[src/rtl/andor_pipe.sv]
// Three-stage elastic valid/ready datapath computing y = (a OP1 b) OP2 c bitwise,
// with per-transaction operator codes and a wrapping count of delivered results.
module andor_pipe #(
    parameter int WIDTH = 8,
    parameter int CNT_W = 16
) (
    input  logic             clk,
    input  logic             nrst,
    input  logic             in_valid,
    output logic             in_ready,
    input  logic [WIDTH-1:0] a,
    input  logic [WIDTH-1:0] b,
    input  logic [WIDTH-1:0] c,
    input  logic [1:0]       op1,
    input  logic [1:0]       op2,
    output logic             out_valid,
    input  logic             out_ready,
    output logic [WIDTH-1:0] y,
    output logic [CNT_W-1:0] done_cnt
);

    localparam logic [1:0] OP_AND = 2'b00;
    localparam logic [1:0] OP_OR  = 2'b01;
    localparam logic [1:0] OP_XOR = 2'b10;

    function automatic logic f_op(input logic [1:0] i_op, input logic i_x, input logic i_z);
        case (i_op)
            OP_AND:  f_op = i_x & i_z;
            OP_OR:   f_op = i_x | i_z;
            OP_XOR:  f_op = i_x ^ i_z;
            default: f_op = ~(i_x ^ i_z);
        endcase
    endfunction

    logic             r_s1_v;
    logic [WIDTH-1:0] r_s1_r;
    logic [WIDTH-1:0] r_s1_c;
    logic [1:0]       r_s1_op2;
    logic             r_s2_v;
    logic [WIDTH-1:0] r_s2_r;
    logic             r_s3_v;
    logic [WIDTH-1:0] r_s3_y;
    logic [CNT_W-1:0] r_done_cnt;

    logic             w_ready1;
    logic             w_ready2;
    logic             w_ready3;
    logic             w_out_xfer;
    logic [WIDTH-1:0] w_s1_d;
    logic [WIDTH-1:0] w_s2_d;

    // Ready ripples combinationally from the consumer back to the producer.
    assign w_ready3   = !r_s3_v || out_ready;
    assign w_ready2   = !r_s2_v || w_ready3;
    assign w_ready1   = !r_s1_v || w_ready2;
    assign w_out_xfer = r_s3_v && out_ready;

    genvar gi;
    generate
        for (gi = 0; gi < WIDTH; gi++) begin : g_bit
            assign w_s1_d[gi] = f_op(op1, a[gi], b[gi]);
            assign w_s2_d[gi] = f_op(r_s1_op2, r_s1_r[gi], r_s1_c[gi]);
        end
    endgenerate

    always_ff @(posedge clk or negedge nrst) begin
        if (!nrst) begin
            r_s1_v   <= 1'b0;
            r_s1_r   <= '0;
            r_s1_c   <= '0;
            r_s1_op2 <= '0;
        end else if (w_ready1) begin
            r_s1_v <= in_valid;
            if (in_valid) begin
                r_s1_r   <= w_s1_d;
                r_s1_c   <= c;
                r_s1_op2 <= op2;
            end
        end
    end

    always_ff @(posedge clk or negedge nrst) begin
        if (!nrst) begin
            r_s2_v <= 1'b0;
            r_s2_r <= '0;
        end else if (w_ready2) begin
            r_s2_v <= r_s1_v;
            if (r_s1_v) begin
                r_s2_r <= w_s2_d;
            end
        end
    end

    // The output register only loads when the consumer has taken (or never had) its value,
    // so y is frozen for the whole of a stall.
    always_ff @(posedge clk or negedge nrst) begin
        if (!nrst) begin
            r_s3_v <= 1'b0;
            r_s3_y <= '0;
        end else if (w_ready3) begin
            r_s3_v <= r_s2_v;
            if (r_s2_v) begin
                r_s3_y <= r_s2_r;
            end
        end
    end

    always_ff @(posedge clk or negedge nrst) begin
        if (!nrst) begin
            r_done_cnt <= '0;
        end else if (w_out_xfer) begin
            r_done_cnt <= r_done_cnt + CNT_W'(1);
        end
    end

    assign in_ready  = w_ready1;
    assign out_valid = r_s3_v;
    assign y         = r_s3_y;
    assign done_cnt  = r_done_cnt;

endmodule

[config.mk]
export PLATFORM = asap7
export DESIGN_NAME = andor_pipe
export DESIGN_NICKNAME = d
export VERILOG_FILES = /design/src/rtl/andor_pipe.sv
export SDC_FILE = /design/constraint.sdc
export NUM_CORES = 1
export LEC_CHECK = 0
export BUFFER_PORTS_ARGS = -buffer_cell BUFx2_ASAP7_75t_R
export CORE_MARGIN = 3
export CORE_UTILIZATION = 57
export CORNER = BC
export CTS_CLUSTER_DIAMETER = 10
export DETAILED_ROUTE_END_ITERATION = 7
export GPL_TIMING_DRIVEN = 0
export PLACE_DENSITY = 0.81
export SYNTH_ARGS = -nofsm -noshare
export SYNTH_HDL_FRONTEND = slang
export SYNTH_SLANG_ARGS = --single-unit
[constraint.sdc]
# times in ps, capacitances in fF
create_clock -name clk -period 255 [get_ports clk]
set_input_delay 51 -clock clk [delete_from_list [all_inputs] [get_ports clk]]
set_output_delay 51 -clock clk [all_outputs]
set_load 5 [all_outputs]
==> results of run 1 <==
[final cells by class]
type	instances	share of cell area [%]
buffer	16	2.33
clock buffer	7	0.926
clock inverter	1	0.159
inverter	40	3.18
multi-input combinational	200	41.9
sequential	53	36.5
tap	64	3.39
tie	53	4.21
timing repair buffer	56	7.41
[stage by stage]
stage          util, %  hold WS, ps  cell area [um2]  power (uW)  cells
3_3_place_gp      70.4         37.6             54.5        1010    482
3_5_place_dp      70.4         38.0             54.5        1020    482
2_1_floorplan        -         34.1             48.6         902    362
5_1_grt           71.1         15.0             55.1        1190    490
4_1_cts           71.1         16.3             55.1        1150    490
6_report          71.1         17.2             55.1        1140    490
[how the worst max path moves through the flow]
stage	slack, ps	depth (start not counted)	to
final	24	3	in_ready
after global routing	19	3	in_ready
after detailed placement	53	6	done_cnt[15]
after CTS	24	3	in_ready
after global placement	55	6	done_cnt[15]
after floorplan	70	6	r_s1_c[2]
[power by group through the flow]
stage	Clock [uW]	Sequential [uW]	Combinational [uW]
final	136	476	531
after global routing	145	482	560
after CTS	137	476	538
after detailed placement	0	485	537
after global placement	0	482	531
after floorplan	0	474	428
[cell families (layout without fill, tap and decap cells)]
kind of cell               after synthesis  count (layout)  share of synthesized area (%)
buffers and inverters                   56             120                           6.55
DFF                                     53              53                           43.4
other                                    1              53                         0.0945
AOI/OAI and AO/OA                       93              93                           22.4
and+or+nand+nor                         61              61                           12.4
xor gates and xnor gates                30              30                           10.6
adders and majority gates               16              16                           4.54
[registers in the layout (all words and copies together) (netlist names)]
register and cells:
r_s1_r 8, r_s1_op2 2, y 8, r_s1_c 8, out_valid 1, r_s2_r 8, done_cnt 16, r_s1_v 1
r_s2_v 1
[critical path, cell delays in order, from the launching register on]
cell and delay, ps:
DFFASRHQNx1 62, OR4x1 31, BUFx3 18, BUFx2 21
[placed cells by master, fill, tap and decap left out, types with 3 or more instances in the layout]
cell type | Yosys | routed
OR3x1 | 5 | 5
TIEHIx1 | 1 | 53
OR2x2 | 5 | 5
AOI22x1 | 7 | 7
AND3x1 | 13 | 13
OA22x2 | 14 | 14
OR4x2 | 3 | 3
MAJx2 | 16 | 16
INVx1 | 40 | 40
XNOR2x1 | 7 | 7
OA211x2 | 16 | 16
BUFx2 | 12 | 75
XNOR2x2 | 7 | 7
DFFASRHQNx1 | 53 | 53
NAND2x1 | 6 | 6
AND2x2 | 4 | 4
OR5x1 | 5 | 5
NOR2x1 | 15 | 15
AOI21x1 | 8 | 8
BUFx3 | 3 | 3
OAI21x1 | 10 | 10
AO21x1 | 36 | 36
XOR2x2 | 16 | 16
[routing by layer]
layer,vias up,routed length [um],track usage [%]
M1,1231,-,-
M2,1653,288,9.23
M3,157,402,9.02
M4,26,135,3.28
M5,0,30,1.47
M6,0,0,0
M7,-,0,0
==> flow_metrics.tcl, run 1 <==
set metrics [dict create \
    status "finished, final reports clean" \
    setup_ws_ps 24.1 \
    antenna_left 0 \
    synth.most_common_cell "DFFASRHQNx1" \
    ir_drop_uv 5200 \
    reg2regPathDepth 6 \
    postCtsSetupBuffers 0 \
    combPwrFrac_pct 46.5 \
    rr_endpoint "r_s2_r[5]" \
    crit_start "out_valid" \
    setup.worst_path.class "flop to output pin" \
    dieArea_um2 225 \
    wl_um 857 \
    cts_tree "done" \
    drv_cap 0 \
    worstHoldPathCells 2 \
    antenna_cells 0 \
    ys_types 28 \
    syn_inst 310 \
    place.gp.congestion 0.547 \
    syn_area_um2 46.3 \
    timing.rr.start "r_s2_v" \
    htree_levels 2 \
    hold_viol 0 \
    worst_slew_pin_slew_ps 173 \
    p_leak_uw 0.0280 \
    hold_class "input port to flop" \
    nets 457 \
    rows 32 \
    worstPathRequired_ps 204 \
    area_growth_syn_to_layout_pct 19.1 \
    cts_root_buffer "BUFx2" \
    synth-seq-area-share_pct 43.4 \
    swShare_pct 39.3 \
    fill_cells 432 \
    cellPowerDensity_nw_per_um2 20700 \
    synth_ff_type "DFFASRHQNx1" \
    multiInputGateArea_um2 23.1 \
    synthTopCellsByArea "DFFASRHQNx1, AO21x1, XOR2x2" \
    ys_warn_count 1 \
    p_clk_share_pct 11.9 \
    drt_iter0_markers 73 \
    min_from "c[1]" \
    critPathCaptureType "output pin" \
    firstDrtPassIters 3 \
    finalCritPeriodShare_pct 90.5 \
    fmax_mhz 4330 \
    setup_viol 0 \
    p_seq_share_pct 41.6 \
    grt_overflow 0 \
    yosys_register_bits 53 \
    clkTransAtPathRegs_ps 35 \
    p_int_uw 694 \
    critPathMaxFanout 7 \
    timing.final.crit_period_ps 231 \
    fin_skew_ps 5.19 \
    start_kind "flop" \
    synth_commonest_cells "DFFASRHQNx1, INVx1, AO21x1" \
    maxSlewViolCount 0 \
    dp_slack_ps 53.5 \
    start_util_pct 59.8 \
    num_vias 3067 \
    max-clock-path-buffers 2 \
    vias_per_cell 6.26 \
    grt_pass1_vias 2890 \
    drc 0 \
    synth_top_area_cell "DFFASRHQNx1" \
    clkSinkCount 53 \
    tns_ps 0 \
    maxSlewHeadroom_pct 46.0 \
    r2r_slack_ps 54 \
    grt_pass1_wl_mm 1.41 \
    numCtsBuffers 5 \
    die_h_um 15.0 \
    grt_setup_unrepaired "no" \
    io_pins 58 \
    dp_hpwl_um 721 \
    postSynth.asyncResetShare_pct 100 \
    yosysTopAreaCellShare_pct 43.4 \
    cp_data_arrival_time_ps 180 \
    p_switching_uw 449 \
    coreArea_um2 77.4 \
    clk_latency_ps 43 \
    avgSynthCellArea_um2 0.149 \
    portBuffers 56 \
    cts_hold_buffers 0 \
    cts.repair.resized 0 \
    min_to "r_s1_c[1]" \
    area.sequential_um2 20.1 \
    drive_gt1_share_pct 39.0 \
    grt.total_usage_pct 4.68 \
    die_w_um 15.0 \
    grt_max_degree 54 \
    post_drt_wl_per_cell_um 1.75 \
]
(Power assumes the default switching activity.)
==> run 2, diff against run 1 <==
Settings changed: CTS_BUF_LIST set to BUFx16f_ASAP7_75t_R.
==> flow_metrics.tcl, run 2 (synthesis gave the netlist of run 1 again) <==
set metrics [dict create \
    drive_gt1_share_pct 38.5 \
    grt.total_usage_pct 4.73 \
    finish.instance_area_um2 56.3 \
    wl_um 871 \
    p_int_uw 841 \
    dr_wl_m3_um 410 \
    dieArea_um2 225 \
    maxSlewViolCount 0 \
    grt_overflow 0 \
    largest_register_ffs 16 \
    nets 457 \
    critPathCaptureType "output pin" \
    hold_viol 0 \
    swShare_pct 35.8 \
    worstPathRequired_ps 204 \
    worstHoldPathCells 2 \
    start_util_pct 59.8 \
    coreArea_um2 77.4 \
    drt_iter0_markers 61 \
    postCtsSetupBuffers 0 \
    status "finished, final reports clean" \
    dp_hpwl_um 721 \
    grt_max_degree 54 \
    dpl_cell_area_um2 54.5 \
    io_pins 58 \
    wl_m2_um 298 \
    tns_ps 0 \
    portBuffers 56 \
    fmax_mhz 4680 \
    fin_total_pwr_uw 1310 \
    post_drt_wl_per_cell_um 1.78 \
    cp_data_arrival_time_ps 163 \
    min_to "r_s1_c[3]" \
    fin_skew_ps 2.64 \
    drv_cap 0 \
    reg2regPathDepth 5 \
    num_vias 3092 \
    timing.final.crit_period_ps 214 \
    max-clock-path-buffers 2 \
    cts_root_buffer "BUFx16f" \
    setup_viol 0 \
    p_leak_uw 0.0293 \
    die_w_um 15.0 \
    cts.repair.resized 0 \
    grt_setup_unrepaired "no" \
    cellPowerDensity_nw_per_um2 23300 \
    firstDrtPassIters 3 \
    clkSinkCount 53 \
    clkTransAtPathRegs_ps 11 \
    p_clk_share_pct 22.7 \
    wl_m4_um 131 \
    start_kind "flop" \
    drc 0 \
    setup.worst_path.class "flop to output pin" \
    grt_pass1_vias 2900 \
    whs_ps 30.7 \
    antenna_left 0 \
    ir_drop_uv 6920 \
    antenna_cells 0 \
    grt_pass1_wl_mm 1.43 \
    worst_slew_pin_slew_ps 171 \
    final_common_cell "BUFx2" \
    p_seq_share_pct 36.6 \
    maxSlewHeadroom_pct 46.6 \
    timing.rr.start "done_cnt[0]" \
    finalCritPeriodShare_pct 83.8 \
    numCtsBuffers 5 \
    vias_per_cell 6.31 \
    p_switching_uw 469 \
    rows 32 \
    min_from "c[3]" \
    cts_hold_buffers 0 \
    area_growth_syn_to_layout_pct 21.6 \
    critPathMaxFanout 7 \
    r2r_slack_ps 60 \
    place.gp.congestion 0.547 \
    layout_common_cells "BUFx2, DFFASRHQNx1, TIEHIx1" \
    combPwrFrac_pct 40.7 \
    cts_tree "done" \
    hold_class "input port to flop" \
    htree_levels 2 \
    die_h_um 15.0 \
    clk_latency_ps 33 \
    rr_endpoint "done_cnt[15]" \
]
## run 2: metrics by stage
stage / utilization (%) / worst slack (ps) / std cells
after floorplan: - / 69.9 / 362
after global placement: 70.4 / 55.4 / 482
after detailed placement: 70.4 / 53.5 / 482
after CTS: 72.7 / 40.0 / 490
after global routing: 72.7 / 35.4 / 490
final: 72.7 / 41.3 / 490
## run 2: power groups by stage
| stage | registers [uW] | logic [uW] | clock network (uW) |
|---|---|---|---|
| after global routing | 485 | 560 | 309 |
| after CTS | 480 | 539 | 300 |
| after detailed placement | 485 | 537 | 0 |
| after floorplan | 474 | 428 | 0 |
| final | 479 | 533 | 298 |
| after global placement | 482 | 531 | 0 |
## run 2: final cells by class
cell class / instances / area, um2
plain buffers: 16 / 1.28
clock buffers: 5 / 1.60
clock inverters: 3 / 0.175
fillers: 425 / 21.2
inverters: 40 / 1.75
multi-input cells: 200 / 23.1
flip-flops and latches: 53 / 20.1
well taps: 64 / 1.87
tie cells: 53 / 2.32
repair buffers: 56 / 4.08
## run 2: worst max-delay path: stages, from the launching register on
cell and delay, ps:
DFFASRHQNx1 56, OR4x1 31, BUFx3 18, BUFx2 22
## run 2: worst max path at each step
stage,from,end,cells past startpoint
after floorplan,out_valid,r_s1_c[2],6
after global placement,out_ready,done_cnt[15],6
after detailed placement,out_ready,done_cnt[15],6
after CTS,out_valid,in_ready,3
after global routing,out_valid,in_ready,3
final,out_valid,in_ready,3
## run 2: layer usage
layer	GRT usage (%)	vias up	share of wire, %
M7	0	-	0
M4	3.28	25	15
M1	-	1230	-
M2	9.33	1697	34
M5	1.52	0	3.6
M3	9.08	140	47
M6	0	0	0
==> run 3, diff against run 2 <==
Settings changed: CORE_UTILIZATION 57 to 52, PLACE_DENSITY 0.81 to 0.78.
Clock period 255 ps to 170 ps, I/O delays scaled along.
==> flow_metrics.tcl, run 3 (synthesis gave the netlist of run 1 again) <==
set metrics [dict create \
    status "complete, but fails checks" \
    failed_checks "negative setup slack" \
    nets 478 \
    maxSlewHeadroom_pct 35.5 \
    portBuffers 56 \
    cp_slowest_cell "DFFASRHQNx1" \
    drive_gt1_share_pct 43.0 \
    maxSlewViolCount 0 \
    drv_cap 0 \
    crit_top_cell "OR5x1" \
    start_kind "flop" \
    antenna_left 0 \
    setup.worst_path.class "flop to flop" \
    drt_iter0_markers 64 \
    fin_skew_ps 2.98 \
    drc 0 \
    grt.total_usage_pct 4.47 \
    io_pins 58 \
    fin_total_pwr_uw 2030 \
    slowest_delay_ps 43 \
    ir_drop_uv 10500 \
    fill_cells 491 \
    grt_setup_unrepaired "yes" \
    rows 34 \
    cellPowerDensity_nw_per_um2 34400 \
    setup_viol 12 \
    clk_latency_ps 33 \
    dieArea_um2 238 \
    cts_root_buffer "BUFx16f" \
    area_growth_syn_to_layout_pct 27.6 \
    timing.final.crit_period_ps 189 \
    cts_tree "done" \
    clkTransAtPathRegs_ps 11 \
    dp_hpwl_um 724 \
    post_drt_wl_per_cell_um 1.77 \
    worst_slew_pin_slew_ps 206 \
    fmax_mhz 5290 \
    num_vias 3263 \
    htree_levels 2 \
    numCtsBuffers 5 \
    die_w_um 15.4 \
    final_util_pct 68.4 \
    wl_um 911 \
    largest_register_ffs 16 \
    firstDrtPassIters 4 \
    hold_class "input port to flop" \
    clkSinkCount 53 \
    area.sequential_um2 20.1 \
    cts_hold_buffers 0 \
    final_common_cell "BUFx2" \
    cp_data_arrival_time_ps 207 \
    vias_per_cell 6.34 \
    die_h_um 15.4 \
    setup_ws_ps -19.0 \
    worstPathRequired_ps 188 \
    hold_viol 0 \
    place.gp.congestion 0.533 \
    start_util_pct 53.7 \
    grt_pass1_vias 3064 \
    layout_common_cells "BUFx2, DFFASRHQNx1, TIEHIx1" \
    max-clock-path-buffers 2 \
    critPathBufInv 1 \
    cp_cell_sequence "OR3x1 -> OR5x1 -> BUFx6f -> OR5x1 -> XNOR2x1" \
    dp.cells 486 \
    coreArea_um2 86.3 \
    antenna_cells 0 \
    finalCritPeriodShare_pct 111 \
    critPathCaptureType "flop" \
    crit_family "simple AND/OR/NAND/NOR gates" \
    multiInputGateArea_um2 23.4 \
    p_leak_uw 0.0323 \
    grt_max_degree 54 \
    stdcell_count 515 \
    grt_overflow 0 \
    critPathMaxFanout 10 \
    grt_pass1_wl_mm 1.44 \
]
run 3: power breakdown:
group | internal [uW] | leakage [uW] | total [uW] | switching (uW)
logic | 420 | 0.0241 | 861 | 441
registers | 610 | 0.00638 | 714 | 104
clock network | 276 | 0.00176 | 456 | 180
total | 1310 | 0.0323 | 2030 | 725
run 3: per-stage QoR:
stage,hold slack (ps),instance area (um2),setup TNS [ps],worst slack [ps]
global placement,37.6,55.0,-216,-17.4
floorplan,17.1,48.9,-76.4,-11.6
finish,13.5,59.0,-140,-19.0
detailed placement,37.9,55.0,-257,-19.8
CTS,13.8,57.9,-129,-17.4
global route,11.7,59.0,-200,-23.3
run 3: final cells by class:
cell class / count / area share [%]
tie: 53 / 3.93
timing repair buffer: 78 / 10.5
sequential: 53 / 34.0
inverter: 40 / 3.09
clock buffer: 5 / 2.72
clock inverter: 3 / 0.346
tap: 68 / 3.36
buffer: 14 / 2.40
multi-input combinational: 201 / 39.6
run 3: metal layers:
| layer | GRT usage [%] | part of all wire, % | vias up | routed length, um |
|---|---|---|---|---|
| M4 | 2.88 | 14 | 28 | 125 |
| M7 | 0 | 0 | - | 0 |
| M6 | 0 | 0 | 0 | 0 |
| M2 | 8.70 | 35 | 1812 | 319 |
| M3 | 8.78 | 48 | 150 | 436 |
| M1 | - | - | 1273 | - |
| M5 | 1.49 | 3.2 | 0 | 29 |
run 3: worst paths after layout:
| path | end | start | slack, ps | cells past startpoint |
|---|---|---|---|---|
| worst max-delay path | done_cnt[10] | done_cnt[1] | -19 | 5 |
| worst min-delay path | r_s1_c[0] | c[0] | 14 | 2 |
| worst max register to register | done_cnt[10] | done_cnt[1] | -19 | 5 |
| worst min register to register | r_s2_r[1] | r_s2_r[1] | 38 | 1 |
| max in group asynchronous | done_cnt[9] | nrst | 92 | 1 |
| min in group asynchronous | y[4] | nrst | 24 | 1 |
run 3: repair_timing:
action | in CTS | in global routing
setup endpoints to repair | 32 | 31
pin swaps | 4 | 6
gates cloned | 1 | 1
setup buffers | 11 | 10
gates resized for setup | 9 | 7
